[src/rtl/round_if.sv]
// Game-round bus between the round master and the hit detector.
// Carries the start level, verdicts, round strobe, target and score outputs.
interface round_if #(
  parameter int SCORE_W = 8
);
  logic               start;
  logic               hit;
  logic               miss;
  logic               freq;
  logic [7:0]         LED;
  logic [SCORE_W-1:0] score;
  logic [3:0]         lives_left;
  logic               game_over;
  logic [2:0]         state_out;

  modport master (
    input  start,
    input  hit,
    input  miss,
    output freq,
    output LED,
    output score,
    output lives_left,
    output game_over,
    output state_out
  );

  modport slave (
    output start,
    output hit,
    output miss,
    input  freq,
    input  LED,
    input  score,
    input  lives_left,
    input  game_over,
    input  state_out
  );
endinterface

[src/rtl/round_master.sv]
// Game-round initiator: lights a random one-hot target each round,
// collects hit/miss verdicts, keeps score and lives, declares game over.
module round_master #(
  parameter int ROUND_CYCLES = 100000000,
  parameter int GAP_CYCLES   = 25000000,
  parameter int LIVES        = 3,
  parameter int SCORE_W      = 8
) (
  input  logic     clk,
  input  logic     rst,
  round_if.master  bus
);

  localparam int MAXC =
    (ROUND_CYCLES + 2 > GAP_CYCLES) ? ROUND_CYCLES + 2 : GAP_CYCLES;
  localparam int CW = $clog2(MAXC) + 1;

  localparam logic [CW-1:0] GAP_END = CW'(GAP_CYCLES - 1);
  localparam logic [CW-1:0] RND_END = CW'(ROUND_CYCLES + 1);
  localparam logic [3:0]    LIVES_I = 4'(LIVES);
  localparam logic [SCORE_W-1:0] SMAX = {SCORE_W{1'b1}};

  typedef enum logic [2:0] {
    S_IDLE    = 3'd0,
    S_GAP     = 3'd1,
    S_ARM     = 3'd2,
    S_ACTIVE  = 3'd3,
    S_RESOLVE = 3'd4,
    S_OVER    = 3'd5
  } state_e;

  state_e             state_q, state_d;
  logic [CW-1:0]      cnt_q, cnt_d;
  logic [15:0]        lfsr_q, lfsr_d;
  logic [2:0]         prev_q, prev_d;
  logic [7:0]         led_q, led_d;
  logic               hseen_q, hseen_d;
  logic               mseen_q, mseen_d;
  logic               miss_d_q;
  logic [SCORE_W-1:0] score_q, score_d;
  logic [3:0]         lives_q, lives_d;

  logic [2:0]         idx_raw, idx;
  logic               miss_rise;
  logic [3:0]         lives_dec;
  logic               freq;
  logic [7:0]         led;
  logic               go;

  assign lfsr_d = lfsr_q[0] ? ((lfsr_q >> 1) ^ 16'hB400)
                            : (lfsr_q >> 1);

  // Bump the candidate so the same target never lights twice in a row
  assign idx_raw = lfsr_q[2:0];
  assign idx = (idx_raw == prev_q) ? idx_raw + 3'd1 : idx_raw;

  assign miss_rise = bus.miss & ~miss_d_q;
  assign lives_dec = (lives_q == 4'd0) ? 4'd0 : lives_q - 4'd1;

  always_comb begin
    state_d = state_q;
    cnt_d   = cnt_q;
    prev_d  = prev_q;
    led_d   = led_q;
    hseen_d = hseen_q;
    mseen_d = mseen_q;
    score_d = score_q;
    lives_d = lives_q;
    freq    = 1'b0;
    led     = 8'd0;
    go      = 1'b0;
    unique case (state_q)
      S_IDLE, S_OVER: begin
        go = (state_q == S_OVER);
        if (bus.start) begin
          score_d = '0;
          lives_d = LIVES_I;
          cnt_d   = '0;
          state_d = S_GAP;
        end
      end
      S_GAP: begin
        cnt_d = cnt_q + CW'(1);
        if (cnt_q == GAP_END) begin
          cnt_d   = '0;
          state_d = S_ARM;
        end
        // A flip with the light off costs a life
        if (miss_rise) begin
          lives_d = lives_dec;
          if (lives_dec == 4'd0) state_d = S_OVER;
        end
      end
      S_ARM: begin
        freq    = 1'b1;
        led     = 8'd1 << idx;
        led_d   = 8'd1 << idx;
        prev_d  = idx;
        hseen_d = 1'b0;
        mseen_d = 1'b0;
        cnt_d   = '0;
        state_d = S_ACTIVE;
      end
      S_ACTIVE: begin
        led   = led_q;
        cnt_d = cnt_q + CW'(1);
        if (bus.hit)   hseen_d = 1'b1;
        if (miss_rise) mseen_d = 1'b1;
        if (cnt_q == RND_END) state_d = S_RESOLVE;
      end
      S_RESOLVE: begin
        led   = led_q;
        cnt_d = '0;
        if (!(mseen_q | miss_rise) && (hseen_q | bus.hit)) begin
          score_d = (score_q == SMAX) ? score_q
                                      : score_q + SCORE_W'(1);
          state_d = S_GAP;
        end else begin
          lives_d = lives_dec;
          state_d = (lives_dec == 4'd0) ? S_OVER : S_GAP;
        end
      end
      default: state_d = S_IDLE;
    endcase
  end

  always_ff @(posedge clk or posedge rst) begin
    if (rst) begin
      state_q  <= S_IDLE;
      cnt_q    <= '0;
      lfsr_q   <= 16'hACE1;
      prev_q   <= 3'd0;
      led_q    <= 8'd0;
      hseen_q  <= 1'b0;
      mseen_q  <= 1'b0;
      miss_d_q <= 1'b0;
      score_q  <= '0;
      lives_q  <= 4'd0;
    end else begin
      state_q  <= state_d;
      cnt_q    <= cnt_d;
      lfsr_q   <= lfsr_d;
      prev_q   <= prev_d;
      led_q    <= led_d;
      hseen_q  <= hseen_d;
      mseen_q  <= mseen_d;
      miss_d_q <= bus.miss;
      score_q  <= score_d;
      lives_q  <= lives_d;
    end
  end

  assign bus.freq       = freq;
  assign bus.LED        = led;
  assign bus.score      = score_q;
  assign bus.lives_left = lives_q;
  assign bus.game_over  = go;
  assign bus.state_out  = state_q;

endmodule
[src/flat_wrapper.sv]
// flat-port wrapper written by rule: the top's interface ports become plain ports
module round_master_flat 
#(
  parameter int ROUND_CYCLES = 100000000,
  parameter int GAP_CYCLES   = 25000000,
  parameter int LIVES        = 3,
  parameter int SCORE_W      = 8
)
  (clk, rst, bus_start, bus_hit, bus_miss, bus_freq, bus_LED, bus_score, bus_lives_left, bus_game_over, bus_state_out);
  round_if #(.SCORE_W(SCORE_W)) bus_i ();
  input  logic clk;
  input  logic rst;
  input wire logic [$bits(bus_i.start)-1:0] bus_start;
  input wire logic [$bits(bus_i.hit)-1:0] bus_hit;
  input wire logic [$bits(bus_i.miss)-1:0] bus_miss;
  output wire logic [$bits(bus_i.freq)-1:0] bus_freq;
  output wire logic [$bits(bus_i.LED)-1:0] bus_LED;
  output wire logic [$bits(bus_i.score)-1:0] bus_score;
  output wire logic [$bits(bus_i.lives_left)-1:0] bus_lives_left;
  output wire logic [$bits(bus_i.game_over)-1:0] bus_game_over;
  output wire logic [$bits(bus_i.state_out)-1:0] bus_state_out;
  assign bus_i.start = bus_start;
  assign bus_i.hit = bus_hit;
  assign bus_i.miss = bus_miss;
  assign bus_freq = bus_i.freq;
  assign bus_LED = bus_i.LED;
  assign bus_score = bus_i.score;
  assign bus_lives_left = bus_i.lives_left;
  assign bus_game_over = bus_i.game_over;
  assign bus_state_out = bus_i.state_out;
  round_master #(.ROUND_CYCLES(ROUND_CYCLES), .GAP_CYCLES(GAP_CYCLES), .LIVES(LIVES), .SCORE_W(SCORE_W)) u_core (.clk(clk), .rst(rst), .bus(bus_i));
endmodule
[config.mk]
export PLATFORM = asap7
export DESIGN_NAME = round_master_flat
export DESIGN_NICKNAME = d
export VERILOG_FILES = /design/src/rtl/round_if.sv /design/src/rtl/round_master.sv /design/src/flat_wrapper.sv
export SDC_FILE = /design/constraint.sdc
export NUM_CORES = 1
export LEC_CHECK = 0
export BUFFER_PORTS_ARGS = -buffer_cell BUFx2_ASAP7_75t_R
export CAP_MARGIN = 0
export CORE_AREA = 1 1 13.7 20.1
export CORNER = BC
export DETAILED_ROUTE_END_ITERATION = 8
export DIE_AREA = 0 0 14.7 21.1
export PLACE_DENSITY_LB_ADDON = 0.08
export SETUP_SLACK_MARGIN = 15.0
export SLEW_MARGIN = 20
export SYNTH_ARGS = -nofsm -noshare
export SYNTH_HDL_FRONTEND = slang
export SYNTH_SLANG_ARGS = --single-unit
export TNS_END_PERCENT = 30
[constraint.sdc]
# times in ps, capacitances in fF
create_clock -name clk -period 585 [get_ports clk]
set_input_delay 117 -clock clk [delete_from_list [all_inputs] [get_ports clk]]
set_output_delay 117 -clock clk [all_outputs]
set_load 1 [all_outputs]
==> flow_metrics.py, run 1 <==
metrics = {
    "layout": {
        "drive_gt1_share_pct": 22.66,
        "fin_nets": 503,
        "insertedDiodeCount": 0,
        "syn_to_final_growth_pct": 16.46,
        "final_area_um2": 68.58,
    },
    "job": {
        "drv_cap": 0,
    },
    "clocking": {
        "cts_tree": "done",
        "cts_num_sinks": 73,
        "cts-hold-fix-buffers": 0,
        "postCtsSetupBuffers": 0,
        "root_buffer": "BUFx4",
        "clk_latency_ps": 49,
        "cts_buffers": 9,
        "clockBufferDepth": 2,
        "path_clk_slew_ps": 20,
        "cts_resized": 0,
        "cts-htree-levels": 3,
    },
    "worst_setup_path": {
        "r2r_cells": 5,
        "r2r_setup_slack_ps": 279,
        "crit_path_max_fanout": 14,
        "rr_startpoint": "u_core.bus.state_out[2]",
        "startpoint_type": "flop",
        "required_ps": 468,
        "cp.arrival_ps": 349,
        "timing.rr.end": "u_core.cnt_q[7]",
        "cp-end-kind": "output pin",
        "path_class": "flop to output pin",
    },
    "drt": {
        "drt_wl_total_mm": 1.301,
        "vias_per_cell": 6.331,
        "detail-route-antenna-nets": 0,
        "dr_total_vias": 4071,
        "drc": 0,
        "wl_per_cell_um": 2.023,
        "drtPass1Iterations": 3,
        "drt_iter0_drc": 69,
    },
    "sta": {
        "finalWorstSetupSlack_ps": 118.7,
        "min_period_over_period_pct": 79.71,
        "slew_viol_final": 0,
        "skew_ps": 3.586,
        "fin_tns_setup_ps": 0,
        "fin_crit_ps": 466.3,
        "max_slew_margin_pct": 53.61,
        "setup_viol": 0,
        "rsz0062_at_grt": "no",
        "worstMarginPinSlew_ps": 148.4,
        "finalHoldViolCount": 0,
        "fmax_mhz": 2145,
    },
    "global_route": {
        "grt_usage_pct": 5.284,
        "gr-total-overflow": 0,
        "first_global_vias": 3855,
        "grt_max_degree": 39,
        "grt_pass1_wl_mm": 2.041,
    },
    "synthesis": {
        "synth_area_leaders": "DFFASRHQNx1 (47%), OAI21x1 (7.9%), OR4x1 (3.8%)",
        "ys_ff_latch": 73,
        "avgSynthCellArea_um2": 0.1458,
        "ys.warnings.count": 1,
        "netlist_area_um2": 58.89,
        "synth_top_area_share_pct": 46.99,
        "yosysSeqAreaShare_pct": 46.99,
        "synth_common_cells": "DFFASRHQNx1 (73), INVx1 (49), OAI21x1 (40)",
        "ys.flop_type": "DFFASRHQNx1",
        "yosysTopAreaCell": "DFFASRHQNx1",
        "syn_inst": 404,
        "async_flop_share_pct": 100.0,
        "yosysUniqueCellTypes": 36,
        "yosysMostFrequentCell": "DFFASRHQNx1",
    },
    "place": {
        "hpwl_um": 963.8,
        "pre_cts_ws_ps": 173.7,
        "place_area_um2": 66.81,
        "portBuffers": 29,
        "gp_congestion": 0.5189,
    },
    "floorplanning": {
        "die_area_um2": 310.2,
        "fp.dieH_um": 21.10,
        "coreArea_um2": 238.8,
        "placementRows": 70,
        "die_w_um": 14.70,
        "pin_count": 30,
        "start_util_pct": 24.66,
    },
    "power_and_ir_drop": {
        "power_density_nw_per_um2": 5738,
        "peakVddDrop_mv": 1.292,
        "p_leak_nw": 30.37,
        "total_power_uw": 393.6,
    },
    "min_path": {
        "hold_end": "u_core.lfsr_q[6]",
        "min_from": "u_core.lfsr_q[7]",
        "hp-class": "flop to flop",
        "hold_depth": 1,
    },
    "outcome": {
        "status": "finished clean",
    },
}
per-stage QoR:
stage / cells / hold WS (ps) / util (%)
6_report: 643 / 29.71 / 28.72
5_1_grt: 643 / 32.19 / 28.72
4_1_cts: 643 / 30.35 / 28.72
3_5_place_dp: 627 / 31.96 / 27.97
3_3_place_gp: 627 / 31.42 / 27.97
2_1_floorplan: 476 / 30.83 / -
logic make-up (layout without fill, tap and decap cells):
group	count (synthesis)	count (layout)	share of synthesized area, %
AO/OA/AOI/OAI	93	93	18.22
XOR/XNOR	12	12	3.293
buffers and inverters	69	96	6.338
flip-flops	73	73	46.99
other	1	73	0.07428
AND/OR/NAND/NOR	156	156	25.08
cell usage in the layout, fill, tap and decap left out, types with 2 or more instances in the layout:
master / n
AO32x1: 3
AND2x2: 17
NOR2x1: 17
DFFASRHQNx1: 73
AND3x1: 20
NAND2x1: 24
OR5x1: 7
NAND3x1: 3
AND4x1: 4
AND5x1: 7
TIEHIx1: 73
XOR2x2: 9
AOI21x1: 7
OA211x2: 13
OA21x2: 10
INVx3: 2
INVx5: 3
OAI21x1: 40
INVx2: 2
AO22x1: 3
INVx1: 48
AO21x1: 12
BUFx2: 29
BUFx4: 9
OR3x1: 21
OR2x2: 11
OR4x1: 22
XNOR2x2: 2
cell type report:
| class | instances | area (µm²) |
|---|---|---|
| fillers | 1152 | 170.2 |
| clock buffers | 9 | 0.9185 |
| clock inverters | 7 | 0.8602 |
| inverters | 50 | 2.216 |
| flip-flops and latches | 73 | 27.67 |
| tie cells | 73 | 3.193 |
| multi-input cells | 261 | 27.44 |
| repair buffers | 30 | 2.202 |
| well taps | 140 | 4.082 |
state kept, by name, indices dropped and copies added, names as in the netlist, 3 cells and up:
name	flops
u_core.bus.score	8
u_core.prev_q	3
u_core.lfsr_q	16
u_core.led_q	8
u_core.cnt_q	28
u_core.bus.state_out	3
u_core.bus.lives_left	4
worst max-delay path by stage:
stage / start / to / slack, ps / depth (start not counted)
finish: u_core.bus.state_out[1] / bus_LED[0] / 119 / 7
global route: u_core.bus.state_out[1] / bus_LED[0] / 98 / 7
CTS: u_core.bus.state_out[1] / bus_LED[0] / 115 / 7
detailed placement: u_core.bus.state_out[1] / bus_LED[0] / 174 / 7
global placement: u_core.bus.state_out[1] / bus_LED[0] / 178 / 7
floorplan: rst / u_core.lfsr_q[0] / 268 / 1
power breakdown:
group	switching (mW)	internal (mW)
Clock	0.0788	0.0454
Combinational	0.0639	0.0514
Sequential	0.0236	0.130
Total	0.166	0.227
layer usage:
layer	global-route usage [%]	wire, µm	vias to the layer above	share of wire, %
M2	10.24	471	2423	36
M1	-	-	1521	-
M7	0	0	-	0
M6	0	0	0	0
M3	11.84	737	96	57
M4	1.381	50	31	3.8
M5	2.057	42	0	3.2
critical path: stages (launching register included):
cell and delay, ps:
DFFASRHQNx1 72, INVx1 46, NAND2x1 47, INVx1 56
OA21x2 31, NAND3x1 16, OAI21x1 11, BUFx2 15
Power figures use the tool's default switching activity.
==> run 2: changes to the inputs <==
==> constraint.sdc (replaced) <==
# times in ps, capacitances in fF
create_clock -name clk -period 485 [get_ports clk]
set_input_delay 97 -clock clk [delete_from_list [all_inputs] [get_ports clk]]
set_output_delay 97 -clock clk [all_outputs]
set_load 1 [all_outputs]
==> flow_metrics.py, run 2 (synthesis gave the netlist of run 1 again) <==
metrics = {
    "drt": {
        "dr_wl_m4_um": 53,
        "wl_m2_um": 477,
        "vias_per_cell": 6.309,
        "drc": 0,
        "wl_per_cell_um": 2.026,
        "routed-wl-m3_um": 734,
        "drt_iter0_drc": 100,
        "drt_wl_total_mm": 1.305,
        "detail-route-antenna-nets": 0,
        "dr_total_vias": 4063,
        "drtPass1Iterations": 2,
    },
    "worst_setup_path": {
        "cp-end-kind": "output pin",
        "startpoint": "u_core.bus.state_out[1]",
        "rr_startpoint": "u_core.bus.state_out[2]",
        "crit_slowest_cell": "DFFASRHQNx1",
        "crit_path_max_fanout": 12,
        "max_stage_delay_ps": 72,
        "cp_top_family": "simple AND/OR/NAND/NOR gates",
        "crit_buf_inv": 2,
        "cp_cell_sequence": "INVx1 > NAND2x1 > NOR3x1 > NAND3x1 > OAI21x1 > BUFx2",
        "required_ps": 388,
        "cp.arrival_ps": 294,
        "startpoint_type": "flop",
        "path_class": "flop to output pin",
    },
    "power_and_ir_drop": {
        "power_density_nw_per_um2": 7182,
        "total_power_uw": 493.5,
        "p_leak_nw": 30.76,
        "peakVddDrop_mv": 1.752,
    },
    "place": {
        "portBuffers": 29,
        "pre_cts_ws_ps": 147.7,
        "gp_congestion": 0.5136,
        "hpwl_um": 980.2,
    },
    "min_path": {
        "min_from": "u_core.lfsr_q[3]",
        "hp-class": "flop to flop",
    },
    "clocking": {
        "cts_buffers": 9,
        "cts_tree": "done",
        "cts_resized": 0,
        "clk_latency_ps": 49,
        "cts-htree-levels": 3,
        "root_buffer": "BUFx4",
        "cts-hold-fix-buffers": 0,
        "cts_num_sinks": 73,
        "postCtsSetupBuffers": 0,
        "path_clk_slew_ps": 19,
        "clockBufferDepth": 2,
    },
    "sta": {
        "fin_tns_setup_ps": 0,
        "rsz0062_at_grt": "no",
        "fmax_mhz": 2555,
        "fin_crit_ps": 391.4,
        "max_slew_margin_pct": 35.17,
        "setup_viol": 0,
        "finalWorstSetupSlack_ps": 93.63,
        "finalHoldViolCount": 0,
        "min_period_over_period_pct": 80.69,
        "slew_viol_final": 0,
        "worstMarginPinSlew_ps": 207.5,
        "skew_ps": 3.707,
    },
    "layout": {
        "fillerInstances": 1111,
        "largest_register_ffs": 28,
        "insertedDiodeCount": 0,
        "syn_to_final_growth_pct": 16.69,
        "post-route-util_pct": 28.77,
        "drive_gt1_share_pct": 22.82,
        "final-seq-area_um2": 27.67,
        "top_regs": "u_core.cnt_q: 28 flops, u_core.lfsr_q: 16 flops",
        "mostFrequentLayoutCells": "DFFASRHQNx1 (73), TIEHIx1 (73), INVx1 (48), OAI21x1 (40), BUFx2 (29)",
        "top_register": "u_core.cnt_q",
        "fin_nets": 504,
        "multiInputGateArea_um2": 27.44,
    },
    "global_route": {
        "grt_usage_pct": 5.323,
        "first_global_vias": 3869,
        "gr-total-overflow": 0,
        "grt_max_degree": 54,
        "grt_pass1_wl_mm": 2.056,
    },
    "floorplanning": {
        "die_area_um2": 310.2,
        "pin_count": 30,
        "placementRows": 70,
        "die_w_um": 14.70,
        "start_util_pct": 24.66,
        "coreArea_um2": 238.8,
        "fp.dieH_um": 21.10,
    },
    "outcome": {
        "status": "finished clean",
    },
    "job": {
        "drv_cap": 0,
    },
}
-- run 2: cell count changes in the layout (fill, tap and decap cells not counted), sizes merged --
cell,previous run,this run
BUF,39,42
INV,56,55
CKINVDC,1,0
-- run 2: report_power, final --
group | switching (mW) | internal, mW | total [mW]
combinational | 0.0774 | 0.0620 | 0.139
clock | 0.0898 | 0.0787 | 0.168
sequential | 0.0281 | 0.158 | 0.186
total | 0.195 | 0.298 | 0.494
-- run 2: through the flow --
step | std cells | hold WS (ps) | cell area (µm²)
detailed placement | 628 | 31.61 | 66.89
floorplan | 476 | 30.83 | 62.04
finish | 644 | 29.80 | 68.72
global route | 644 | 30.65 | 68.72
CTS | 644 | 29.68 | 68.72
global placement | 628 | 31.55 | 66.89
-- run 2: cell type report --
cell class | instances | share of cell area [%]
Clock buffer | 11 | 2.016
Timing Repair Buffer | 31 | 3.331
Clock inverter | 5 | 0.6365
Tap cell | 140 | 5.941
Sequential cell | 73 | 40.27
Tie cell | 73 | 4.647
Inverter | 50 | 3.225
Multi-Input combinational cell | 261 | 39.93
-- run 2: final timing paths --
check                                 endpoint  slack [ps]  cells past startpoint
max                                 bus_LED[4]          94                      6
min                           u_core.lfsr_q[2]          30                      1
max reg2reg                    u_core.cnt_q[7]         182                      5
min reg2reg                   u_core.lfsr_q[2]          30                      1
max in group asynchronous     u_core.cnt_q[15]         316                      3
min in group asynchronous  u_core.bus.score[1]          85                      2
-- run 2: layer usage --
layer	global-route usage [%]	vias to the layer above	share of wire, %
M7	0	-	0
M3	11.94	104	56
M1	-	1523	-
M5	1.992	2	3.0
M2	10.34	2400	37
M6	0	0	0
M4	1.420	34	4.1
-- run 2: worst reg2reg max path, stage by stage, from the launching register on --
cell	delay [ps]
DFFASRHQNx1	79
AND2x2	36
AO32x1	59
OR2x2	35
OA31x2	43
OA211x2	46
